`src/rtl/mat_bias_relu_pkg.sv`:
```
// Shared linalg definitions: float constants, ReLU helper and the controller state encoding.
package mat_bias_relu_pkg;

  localparam logic [31:0] FP_ZERO = 32'h0;

  localparam logic [2:0] GET_MAT  = 3'd0;
  localparam logic [2:0] GET_BIAS = 3'd1;
  localparam logic [2:0] ADD_IN   = 3'd2;
  localparam logic [2:0] ADD_OUT  = 3'd3;
  localparam logic [2:0] PUT_MAT  = 3'd4;

  // Any value with the sign bit set (including -0, -inf, negative NaN) clamps to +0.
  function automatic logic [31:0] relu_f32(input logic [31:0] z);
    return z[31] ? FP_ZERO : z;
  endfunction

endpackage

```
`src/rtl/mat_bias_relu_adder.sv`:
```
// Single-precision float adder with stb/ack operand and result ports; rounds to nearest even.
module mat_bias_relu_adder
  import mat_bias_relu_pkg::*;
(
  input  logic        clk,
  input  logic        rst,
  input  logic [31:0] input_a,
  input  logic        input_a_stb,
  output logic        input_a_ack,
  input  logic [31:0] input_b,
  input  logic        input_b_stb,
  output logic        input_b_ack,
  output logic [31:0] output_z,
  output logic        output_z_stb,
  input  logic        output_z_ack
);

  localparam logic [1:0] StGetA = 2'd0;
  localparam logic [1:0] StGetB = 2'd1;
  localparam logic [1:0] StPut  = 2'd2;

  logic [1:0]  state_q, state_d;
  logic [31:0] a_q, a_d, z_q, z_d;
  logic        a_ack_q, a_ack_d, b_ack_q, b_ack_d, z_stb_q, z_stb_d;

  function automatic logic [31:0] fp_add(input logic [31:0] a, input logic [31:0] b);
    logic [31:0] x, y;
    logic [23:0] mx, my;
    logic [26:0] ext, sh, lost;
    logic [27:0] s;
    logic [24:0] m;
    logic        rnd_up;
    int          ex, ey, d, e;
    if ((a[30:23] == 8'hff && a[22:0] != 23'd0) || (b[30:23] == 8'hff && b[22:0] != 23'd0)) begin
      return 32'hffc00000;
    end
    if (a[30:23] == 8'hff) return (b[30:23] == 8'hff && a[31] != b[31]) ? 32'hffc00000 : a;
    if (b[30:23] == 8'hff) return b;
    if (a[30:0] == 31'd0 && b[30:0] == 31'd0) return {a[31] & b[31], 31'd0};
    if (a[30:0] >= b[30:0]) begin
      x = a;
      y = b;
    end else begin
      x = b;
      y = a;
    end
    mx = {x[30:23] != 8'd0, x[22:0]};
    my = {y[30:23] != 8'd0, y[22:0]};
    ex = (x[30:23] == 8'd0) ? 1 : int'({24'd0, x[30:23]});
    ey = (y[30:23] == 8'd0) ? 1 : int'({24'd0, y[30:23]});
    d  = ex - ey;
    // Three extra bits (guard, round, sticky) are enough for correct nearest-even rounding.
    ext = {my, 3'b000};
    if (d > 26) begin
      sh = {26'd0, |my};
    end else begin
      sh    = ext >> d;
      lost  = ext & ((27'd1 << d) - 27'd1);
      sh[0] = sh[0] | (|lost);
    end
    if (x[31] == y[31]) s = {1'b0, mx, 3'b000} + {1'b0, sh};
    else                s = {1'b0, mx, 3'b000} - {1'b0, sh};
    if (s == 28'd0) return FP_ZERO;
    e = ex;
    if (s[27]) begin
      s = {1'b0, s[27:2], s[1] | s[0]};
      e = e + 1;
    end
    for (int i = 0; i < 26; i++) begin
      if (!s[26] && e > 1) begin
        s = s << 1;
        e = e - 1;
      end
    end
    rnd_up = s[2] & (s[1] | s[0] | s[3]);
    m = {1'b0, s[26:3]} + {24'd0, rnd_up};
    if (m[24]) begin
      m = m >> 1;
      e = e + 1;
    end
    if (e >= 255) return {x[31], 8'hff, 23'd0};
    return {x[31], m[23] ? 8'(e) : 8'd0, m[22:0]};
  endfunction

  always_comb begin
    state_d = state_q;
    a_d     = a_q;
    z_d     = z_q;
    a_ack_d = 1'b0;
    b_ack_d = 1'b0;
    z_stb_d = z_stb_q;
    case (state_q)
      StGetA: begin
        if (input_a_stb && a_ack_q) begin
          a_d     = input_a;
          state_d = StGetB;
        end else begin
          a_ack_d = 1'b1;
        end
      end
      StGetB: begin
        if (input_b_stb && b_ack_q) begin
          z_d     = fp_add(a_q, input_b);
          z_stb_d = 1'b1;
          state_d = StPut;
        end else begin
          b_ack_d = 1'b1;
        end
      end
      StPut: begin
        if (z_stb_q && output_z_ack) begin
          z_stb_d = 1'b0;
          state_d = StGetA;
        end
      end
      default: state_d = StGetA;
    endcase
  end

  always_ff @(posedge clk) begin
    if (!rst) begin
      state_q <= StGetA;
      a_q     <= FP_ZERO;
      z_q     <= FP_ZERO;
      a_ack_q <= 1'b0;
      b_ack_q <= 1'b0;
      z_stb_q <= 1'b0;
    end else begin
      state_q <= state_d;
      a_q     <= a_d;
      z_q     <= z_d;
      a_ack_q <= a_ack_d;
      b_ack_q <= b_ack_d;
      z_stb_q <= z_stb_d;
    end
  end

  assign input_a_ack  = a_ack_q;
  assign input_b_ack  = b_ack_q;
  assign output_z     = z_q;
  assign output_z_stb = z_stb_q;

endmodule

```
`src/rtl/mat_bias_relu.sv`:
```
// Adds a bias row to every row of an M x P float matrix and applies ReLU, using a batched adder pool.
module mat_bias_relu
  import mat_bias_relu_pkg::*;
#(
  parameter int unsigned M        = 1,
  parameter int unsigned P        = 1,
  parameter int unsigned N_ADDERS = 1
) (
  input  logic                       clk,
  input  logic                       rst,
  input  logic [M-1:0][P-1:0][31:0]  input_mat,
  input  logic                       input_mat_stb,
  output logic                       input_mat_ack,
  input  logic [P-1:0][31:0]         input_bias,
  input  logic                       input_bias_stb,
  output logic                       input_bias_ack,
  output logic [M-1:0][P-1:0][31:0]  output_mat,
  output logic                       output_mat_stb,
  input  logic                       output_mat_ack
);

  localparam int unsigned Elems     = M * P;
  localparam int unsigned NBatches  = (Elems + N_ADDERS - 1) / N_ADDERS;
  localparam int unsigned BW        = $clog2(NBatches) + 1;
  localparam logic [BW-1:0] LastBatch = BW'(NBatches - 1);

  logic [2:0]                state_q, state_d;
  logic [BW-1:0]             batch_q, batch_d;
  logic [Elems-1:0][31:0]    mat_q, mat_d, res_q, res_d;
  logic [P-1:0][31:0]        bias_q, bias_d;
  logic                      mat_ack_q, mat_ack_d, bias_ack_q, bias_ack_d, out_stb_q, out_stb_d;
  logic [N_ADDERS-1:0]       a_done_q, a_done_d, b_done_q, b_done_d, z_done_q, z_done_d;
  logic [N_ADDERS-1:0]       z_ack_q, z_ack_d;
  logic [N_ADDERS-1:0]       a_stb, b_stb, a_ack, b_ack, z_stb, a_xfer, b_xfer, z_xfer;
  logic [N_ADDERS-1:0][31:0] lane_a, lane_b, lane_z;
  logic [N_ADDERS-1:0]       lane_live;
  int unsigned               lane_e [N_ADDERS];

  // Padding lanes past the last element add +0 + +0 and never match a result slot.
  always_comb begin
    lane_a    = '0;
    lane_b    = '0;
    lane_live = '0;
    lane_e    = '{default: 0};
    for (int unsigned l = 0; l < N_ADDERS; l++) begin
      lane_e[l]    = 32'(batch_q) * N_ADDERS + l;
      lane_live[l] = lane_e[l] < Elems;
      for (int unsigned k = 0; k < Elems; k++) begin
        if (lane_e[l] == k) lane_a[l] = mat_q[k];
      end
      for (int unsigned c = 0; c < P; c++) begin
        if (lane_live[l] && (lane_e[l] % P) == c) lane_b[l] = bias_q[c];
      end
    end
  end

  assign a_stb  = (state_q == ADD_IN) ? ~a_done_q : '0;
  assign b_stb  = (state_q == ADD_IN) ? ~b_done_q : '0;
  assign a_xfer = a_stb & a_ack;
  assign b_xfer = b_stb & b_ack;
  assign z_xfer = z_stb & z_ack_q;

  for (genvar l = 0; l < N_ADDERS; l++) begin : g_adder
    mat_bias_relu_adder u_adder (
      .clk          (clk),
      .rst          (rst),
      .input_a      (lane_a[l]),
      .input_a_stb  (a_stb[l]),
      .input_a_ack  (a_ack[l]),
      .input_b      (lane_b[l]),
      .input_b_stb  (b_stb[l]),
      .input_b_ack  (b_ack[l]),
      .output_z     (lane_z[l]),
      .output_z_stb (z_stb[l]),
      .output_z_ack (z_ack_q[l])
    );
  end

  always_comb begin
    state_d    = state_q;
    batch_d    = batch_q;
    mat_d      = mat_q;
    bias_d     = bias_q;
    res_d      = res_q;
    a_done_d   = a_done_q;
    b_done_d   = b_done_q;
    z_done_d   = z_done_q;
    z_ack_d    = '0;
    mat_ack_d  = 1'b0;
    bias_ack_d = 1'b0;
    out_stb_d  = out_stb_q;
    case (state_q)
      GET_MAT: begin
        if (input_mat_stb && mat_ack_q) begin
          mat_d   = input_mat;
          state_d = GET_BIAS;
        end else begin
          mat_ack_d = 1'b1;
        end
      end
      GET_BIAS: begin
        if (input_bias_stb && bias_ack_q) begin
          bias_d  = input_bias;
          state_d = ADD_IN;
        end else begin
          bias_ack_d = 1'b1;
        end
      end
      ADD_IN: begin
        a_done_d = a_done_q | a_xfer;
        b_done_d = b_done_q | b_xfer;
        if (&(a_done_d & b_done_d)) begin
          a_done_d = '0;
          b_done_d = '0;
          state_d  = ADD_OUT;
        end
      end
      ADD_OUT: begin
        z_done_d = z_done_q | z_xfer;
        z_ack_d  = ~z_done_d;
        for (int unsigned l = 0; l < N_ADDERS; l++) begin
          for (int unsigned k = 0; k < Elems; k++) begin
            if (z_xfer[l] && lane_e[l] == k) res_d[k] = relu_f32(lane_z[l]);
          end
        end
        if (&z_done_d) begin
          z_done_d = '0;
          z_ack_d  = '0;
          if (batch_q == LastBatch) begin
            batch_d   = '0;
            out_stb_d = 1'b1;
            state_d   = PUT_MAT;
          end else begin
            batch_d = batch_q + 1'b1;
            state_d = ADD_IN;
          end
        end
      end
      PUT_MAT: begin
        if (out_stb_q && output_mat_ack) begin
          out_stb_d = 1'b0;
          state_d   = GET_MAT;
        end
      end
      default: state_d = GET_MAT;
    endcase
  end

  always_ff @(posedge clk) begin
    if (!rst) begin
      state_q    <= GET_MAT;
      batch_q    <= '0;
      mat_q      <= '0;
      bias_q     <= '0;
      res_q      <= '0;
      a_done_q   <= '0;
      b_done_q   <= '0;
      z_done_q   <= '0;
      z_ack_q    <= '0;
      mat_ack_q  <= 1'b0;
      bias_ack_q <= 1'b0;
      out_stb_q  <= 1'b0;
    end else begin
      state_q    <= state_d;
      batch_q    <= batch_d;
      mat_q      <= mat_d;
      bias_q     <= bias_d;
      res_q      <= res_d;
      a_done_q   <= a_done_d;
      b_done_q   <= b_done_d;
      z_done_q   <= z_done_d;
      z_ack_q    <= z_ack_d;
      mat_ack_q  <= mat_ack_d;
      bias_ack_q <= bias_ack_d;
      out_stb_q  <= out_stb_d;
    end
  end

  assign input_mat_ack  = mat_ack_q;
  assign input_bias_ack = bias_ack_q;
  assign output_mat     = res_q;
  assign output_mat_stb = out_stb_q;

endmodule

```
`config.mk`:
```
export PLATFORM = ihp-sg13g2
export DESIGN_NAME = mat_bias_relu
export DESIGN_NICKNAME = d
export VERILOG_FILES = /design/src/rtl/mat_bias_relu_pkg.sv /design/src/rtl/mat_bias_relu_adder.sv /design/src/rtl/mat_bias_relu.sv
export SDC_FILE = /design/constraint.sdc
export NUM_CORES = 1
export LEC_CHECK = 0
export BUFFER_PORTS_ARGS = -buffer_cell sg13g2_buf_2
export CAP_MARGIN = 20
export CORE_AREA = 22 22 460 463
export DETAILED_ROUTE_END_ITERATION = 7
export DIE_AREA = 0 0 482 485
export HOLD_SLACK_MARGIN = 0.1
export PLACE_DENSITY = 0.45
export SLEW_MARGIN = 0
export SYNTH_ARGS = -nofsm -noshare
export SYNTH_HDL_FRONTEND = slang
export SYNTH_SLANG_ARGS = --single-unit
```
`constraint.sdc`:
```
create_clock -name clk -period 14.9 [get_ports clk]
set_input_delay 2.98 -clock clk [delete_from_list [all_inputs] [get_ports clk]]
set_output_delay 2.98 -clock clk [all_outputs]
set_load 0.02 [all_outputs]
```
==> results of run 1 <==
-- state kept, by name, summed over array words and instances (netlist names) --
register / count
g_adder.u_adder.state_q: 2
g_adder.u_adder.a_q: 32
g_adder.u_adder.input_a_ack: 1
output_mat_stb: 1
g_adder.u_adder.output_z: 32
input_mat_ack: 1
b_done_q: 1
z_ack_q: 1
bias_q: 32
mat_q: 32
g_adder.u_adder.output_z_stb: 1
input_bias_ack: 1
g_adder.u_adder.input_b_ack: 1
a_done_q: 1
state_q: 3
output_mat: 31
-- worst max path at each step --
stage                                     startpoint                         endpoint  cells after the start
after global placement    g_adder[0].u_adder.a_q[24]   g_adder[0].u_adder.output_z[8]                     83
after detailed placement  g_adder[0].u_adder.a_q[24]  g_adder[0].u_adder.output_z[10]                     82
after CTS                 g_adder[0].u_adder.a_q[24]  g_adder[0].u_adder.output_z[10]                     87
after floorplan           g_adder[0].u_adder.a_q[29]  g_adder[0].u_adder.output_z[21]                    112
final                     g_adder[0].u_adder.a_q[24]  g_adder[0].u_adder.output_z[21]                     93
after global routing      g_adder[0].u_adder.a_q[24]  g_adder[0].u_adder.output_z[28]                     95
-- cells by family after synthesis --
| kind of cell | synth area share |
|---|---|
| and+or+nand+nor | 0.313 |
| AOI/OAI and AO/OA | 0.227 |
| buffers and inverters | 0.151 |
| muxes | 0.118 |
| DFF | 0.149 |
| xor gates and xnor gates | 0.0430 |
| other | 0.000254 |
-- final cells by class --
| cell class | count | area share |
|---|---|---|
| sequential | 173 | 0.143 |
| clock buffer | 49 | 0.0375 |
| clock inverter | 13 | 0.00119 |
| timing repair buffer | 795 | 0.106 |
| multi-input combinational | 3684 | 0.679 |
| inverter | 133 | 0.0123 |
| tie | 174 | 0.0213 |
-- metrics by stage --
stage          std cells  utilization  hold WS (ns)  setup WS (ns)  cell area (µm²)
2_1_floorplan       4880            -         0.267           2.39            58300
3_3_place_gp        4748        0.286         0.298         -0.546            54900
3_5_place_dp        4748        0.286         0.300         -0.606            54900
4_1_cts             4829        0.299         0.305         0.0162            57400
5_1_grt             5021        0.309         0.323        -0.0917            59300
6_report            5021        0.309         0.300          0.869            59300
-- routing by layer --
metal / routed length [µm] / part of all wire / up-vias
Metal1: - / - / 16900
Metal2: 76300 / 0.49 / 15800
Metal3: 71500 / 0.46 / 864
Metal4: 7120 / 0.046 / 18
Metal5: 156 / 0.0010 / -
-- what timing repair did --
item / CTS / global route
pin swaps: 15 / 105
endpoints found under the setup margin: 31 / 31
setup buffers: 19 / 192
resized for setup: 4 / 100
-- worst register-to-register path, delay by kind of cell (launching register included) --
| family | cells | stage delay, ns |
|---|---|---|
| buffers and inverters | 27 | 3.40 |
| multiplexers | 2 | 0.42 |
| AO/OA/AOI/OAI | 20 | 3.23 |
| AND/OR/NAND/NOR | 40 | 6.05 |
| flip-flops | 1 | 0.21 |
| XOR/XNOR | 4 | 0.53 |
-- cells in the mapped netlist, types with 23 or more instances --
cell type  instances
buf_1            313
nand3b_1          23
and3_1            66
nor3_2            25
inv_1            131
nand2b_1          99
xnor2_1          119
or4_1             33
buf_2            161
nand4_1           76
nand2_1          397
nor2b_1           59
or3_1             41
nand3_1          140
and2_1           252
nor4_1            53
dfrbpq_1         173
a21oi_1          417
a22oi_1           73
a21o_1           177
buf_8             58
nor2_1           368
a221oi_1         161
nor3_1           168
mux2_1           322
a21oi_2           33
and4_1            37
o21ai_1          360
buf_4            180
or2_1             61
xor2_1            50
mux4_1            23
==> impl_metrics.tcl, run 1 <==
set metrics [dict create \
    status "complete, but fails checks" \
    violations "fanout limit" \
    first_pass_iters 5 \
    final_common_cell "buf_1" \
    path_clk_slew_ns 0.02 \
    period_share 0.942 \
    wl_per_cell_um 30.9 \
    cap_violations 0 \
    routabilityCongestion 0.541 \
    r2r_start "g_adder[0].u_adder.a_q[24]" \
    via_per_inst 6.69 \
    multi_input_area_mm2 0.0403 \
    grt_use_metal3 0.140 \
    synth_area_mm2 0.0571 \
    syn_area_per_cell_um2 12.1 \
    ff2ff_path_depth 93 \
    die_area_mm2 0.234 \
    ys_seq_area_frac 0.149 \
    fill_cells 13400 \
    synth_area_leaders "dfrbpq_1, mux2_1, a21oi_1" \
    min_to "output_mat[27]" \
    clock_sinks 173 \
    cts_tree "built" \
    cts_root_buf "buf_16" \
    cpLargestDelayFamily "simple AND/OR/NAND/NOR gates" \
    ys_ff_latch 173 \
    final-seq-area_mm2 0.00848 \
    antenna_found_initial 0 \
    max_freq_mhz 71.3 \
    grtUsagemetal2 0.192 \
    areaGrowthSynthToFinish_pct 3.96 \
    nets 5079 \
    r2r_slack_ns 0.87 \
    final_layout_size_suffix_gt1_frac 0.0858 \
    antenna_cells 0 \
    min_from "output_mat[27]" \
    ant_nets 0 \
    setup_viol 0 \
    htreeDepth 5 \
    grt_use_total 0.0831 \
    yosys_warnings 1 \
    clkLatencyLatePin_ns 0.31 \
    synth_top_area_cell "dfrbpq_1" \
    crit_buf_inv 27 \
    cts_made_buffers 49 \
    top_usage_layer "Metal2" \
    grt_pass1_vias 33600 \
    core_mm2 0.192 \
    final_max_slew_viol_count 0 \
    hold_path_class "flip-flop to flip-flop" \
    cp_common_cell "buf_2" \
    finalClockSkew_ns 0.0199 \
    drv_fanout 1 \
    cpPeakStageDelay_ns 0.31 \
    worst_pin_slew_ns 1.22 \
    grt_pass1_wl_mm 233 \
    fin_setup_tns_ns 0 \
    routed_wirelength_mm 155 \
    worst_slew_margin_rel 0.512 \
    worst_setup_path_start_kind "flip-flop" \
    die_h_um 485 \
    end_kind "flip-flop" \
    hold_buffers 0 \
    grt.overflow.total 0 \
    slowest_stage "nand4_1" \
    ioPinCount 104 \
    port_buffers 102 \
    crit_fanout 8 \
    dpl.hpwl_mm 131 \
    period_minus_slack_ns 14.03 \
    fp-row-count 116 \
    drc 0 \
    synthDistinctLibCells 44 \
    drt-initial-drc-count 2055 \
    vias 33600 \
    timing_hold_violations_final 0 \
    synth_cells 4708 \
    clockBufferDepth 3 \
    holdPathStages 2 \
    ys.flop_type "dfrbpq_1" \
    synth_top_area_share 0.149 \
    initial_core_util 0.297 \
    critical_path_class "flip-flop to flip-flop" \
    use_metal4 0.00493 \
    r2r-end "g_adder[0].u_adder.output_z[21]" \
    grt_max_degree 17 \
    final_cell_mix "buf_1, a21oi_1, nand2_1" \
    chipWidth_um 482 \
    cp.required_ns 15.07 \
    taps 0 \
    worstPathArrival_ns 14.20 \
]
Power of run 1 is not shown: default switching activity piles up to over one toggle a cycle in this logic, so the estimate is an artifact.
==> run 2: changes to the inputs <==
==> constraint.sdc (replaced) <==
create_clock -name clk -period 13.6 [get_ports clk]
set_input_delay 2.72 -clock clk [delete_from_list [all_inputs] [get_ports clk]]
set_output_delay 2.72 -clock clk [all_outputs]
set_load 0.02 [all_outputs]
==> run 2 against run 1 <==
Against the previous run:
- the run still ends with fanout limit unresolved
- global-route usage up 0.14 points
- utilization rose by 2.6 points
- worst hold slack hardly changed
- sequential cell count is the same
- final area rose by 8.4%
- critical path type unchanged
- critical endpoint is now g_adder[0].u_adder.output_z[22]
- highest routed layer unchanged
==> impl_metrics.tcl, run 2 (same netlist as run 1, synthesis figures left out) <==
set metrics [dict create \
    fin_ws_ns 0.447 \
    ioPinCount 104 \
    cap_violations 0 \
    die_h_um 485 \
    cp.required_ns 13.75 \
    wl_per_cell_um 29.1 \
    port_buffers 102 \
    rsz0062_at_grt "yes" \
    ant_nets 0 \
    dpl.hpwl_mm 134 \
    timing_hold_violations_final 0 \
    grt_max_degree 17 \
    period_share 0.967 \
    finalClockSkew_ns 0.0251 \
    worst_slew_margin_rel 0.745 \
    grt_pass1_wl_mm 237 \
    clockBufferDepth 3 \
    hold_ws_ns 0.300 \
    crit_fanout 8 \
    final_common_cell "buf_1" \
    fin_area_mm2 0.0643 \
    wl_metal4_mm 7.29 \
    fp-row-count 116 \
    wl_metal3_mm 73.7 \
    first_pass_iters 5 \
    period_minus_slack_ns 13.15 \
    critical_path_class "flip-flop to flip-flop" \
    drc 0 \
    antenna_cells 0 \
    clkLatencyLatePin_ns 0.31 \
    drv_fanout 1 \
    min_to "output_mat[24]" \
    clock_sinks 173 \
    violations "fanout limit" \
    end_kind "flip-flop" \
    drt-initial-drc-count 1956 \
    grt_pass1_vias 34700 \
    cp_common_cell "a221oi_1" \
    core_mm2 0.192 \
    chipWidth_um 482 \
    final_max_slew_viol_count 0 \
    vias 35500 \
    max_freq_mhz 76.0 \
    cts_tree "built" \
    r2r_slack_ns 0.45 \
    min_from "output_mat[24]" \
    worst_pin_slew_ns 0.639 \
    routabilityCongestion 0.540 \
    cts_made_buffers 49 \
    r2r-end "g_adder[0].u_adder.output_z[22]" \
    grt.overflow.total 0 \
    areaGrowthSynthToFinish_pct 12.7 \
    path_clk_slew_ns 0.02 \
    routed_wirelength_mm 161 \
    final_layout_size_suffix_gt1_frac 0.126 \
    metal2Wirelength_mm 79.7 \
    worst_setup_path_start_kind "flip-flop" \
    taps 0 \
    nets 5579 \
    slowest_stage "a221oi_1" \
    hold_path_class "flip-flop to flip-flop" \
    final_cell_mix "buf_1, nand2_1, a21oi_1" \
    die_area_mm2 0.234 \
    placedInstanceArea_mm2 0.0575 \
    pre_cts_slack_ns -1.02 \
    worstPathArrival_ns 13.31 \
    hold_buffers 0 \
    cpPeakStageDelay_ns 0.30 \
    setup_viol 0 \
    htreeDepth 5 \
    r2r_start "g_adder[0].u_adder.a_q[7]" \
    ff2ff_path_depth 90 \
    antenna_found_initial 0 \
    via_per_inst 6.42 \
    grt_use_total 0.0846 \
    fin_setup_tns_ns 0 \
    status "complete, but fails checks" \
    holdPathStages 2 \
    initial_core_util 0.297 \
    cts_root_buf "buf_16" \
]
==> run 2: cell types whose count changed in the layout (fill, tap and decap cells not counted), sizes merged <==
| cell | delta |
|---|---|
| buf | +500 |
==> run 2: worst max-delay path by stage <==
stage                                          start                               to  slack [ns]  cells after the start
after floorplan           g_adder[0].u_adder.a_q[29]  g_adder[0].u_adder.output_z[21]        1.09                    112
after global placement    g_adder[0].u_adder.a_q[29]  g_adder[0].u_adder.output_z[15]       -0.94                     80
after detailed placement  g_adder[0].u_adder.a_q[29]  g_adder[0].u_adder.output_z[20]       -1.02                     82
after CTS                                 bias_q[30]   g_adder[0].u_adder.output_z[8]       0.006                     85
after global routing      g_adder[0].u_adder.a_q[24]  g_adder[0].u_adder.output_z[22]       -0.41                     92
final                      g_adder[0].u_adder.a_q[7]  g_adder[0].u_adder.output_z[22]        0.45                     90
==> run 2: area by class of cell <==
type | instances | area, µm²
timing repair buffer | 1295 | 10600
clock inverter | 13 | 70.8
inverter | 133 | 733
sequential | 173 | 8510
multi-input combinational | 3684 | 40800
clock buffer | 49 | 2220
tie | 174 | 1260
fill | 13300 | 128000
==> run 2: critical path: cells and delay by family (launching register included) <==
| kind | cells | cell delay, ns |
|---|---|---|
| and+or+nand+nor | 43 | 6.25 |
| AOI/OAI and AO/OA | 22 | 3.35 |
| buffers and inverters | 23 | 2.80 |
| muxes | 2 | 0.32 |
| DFF | 1 | 0.28 |
==> run 2: per-stage QoR <==
step / cells / utilization
global placement: 5076 / 0.300
CTS: 5191 / 0.314
floorplan: 4880 / -
global route: 5521 / 0.335
finish: 5521 / 0.335
detailed placement: 5076 / 0.300
==> run 2: routing by layer <==
metal | vias to the layer above | share of wire | track usage
Metal5 | - | 0.00081 | 0
Metal4 | 19 | 0.045 | 0.00326
Metal3 | 941 | 0.46 | 0.144
Metal2 | 16600 | 0.50 | 0.196
Metal1 | 17900 | - | -
==> run 2: what timing repair did <==
action	4_1_cts	5_1_grt
cloned	0	0
gates resized for setup	19	318
pin swaps	39	266
setup endpoints to repair	31	31
setup buffers	53	335
Power of run 2 is left out for the same reason.
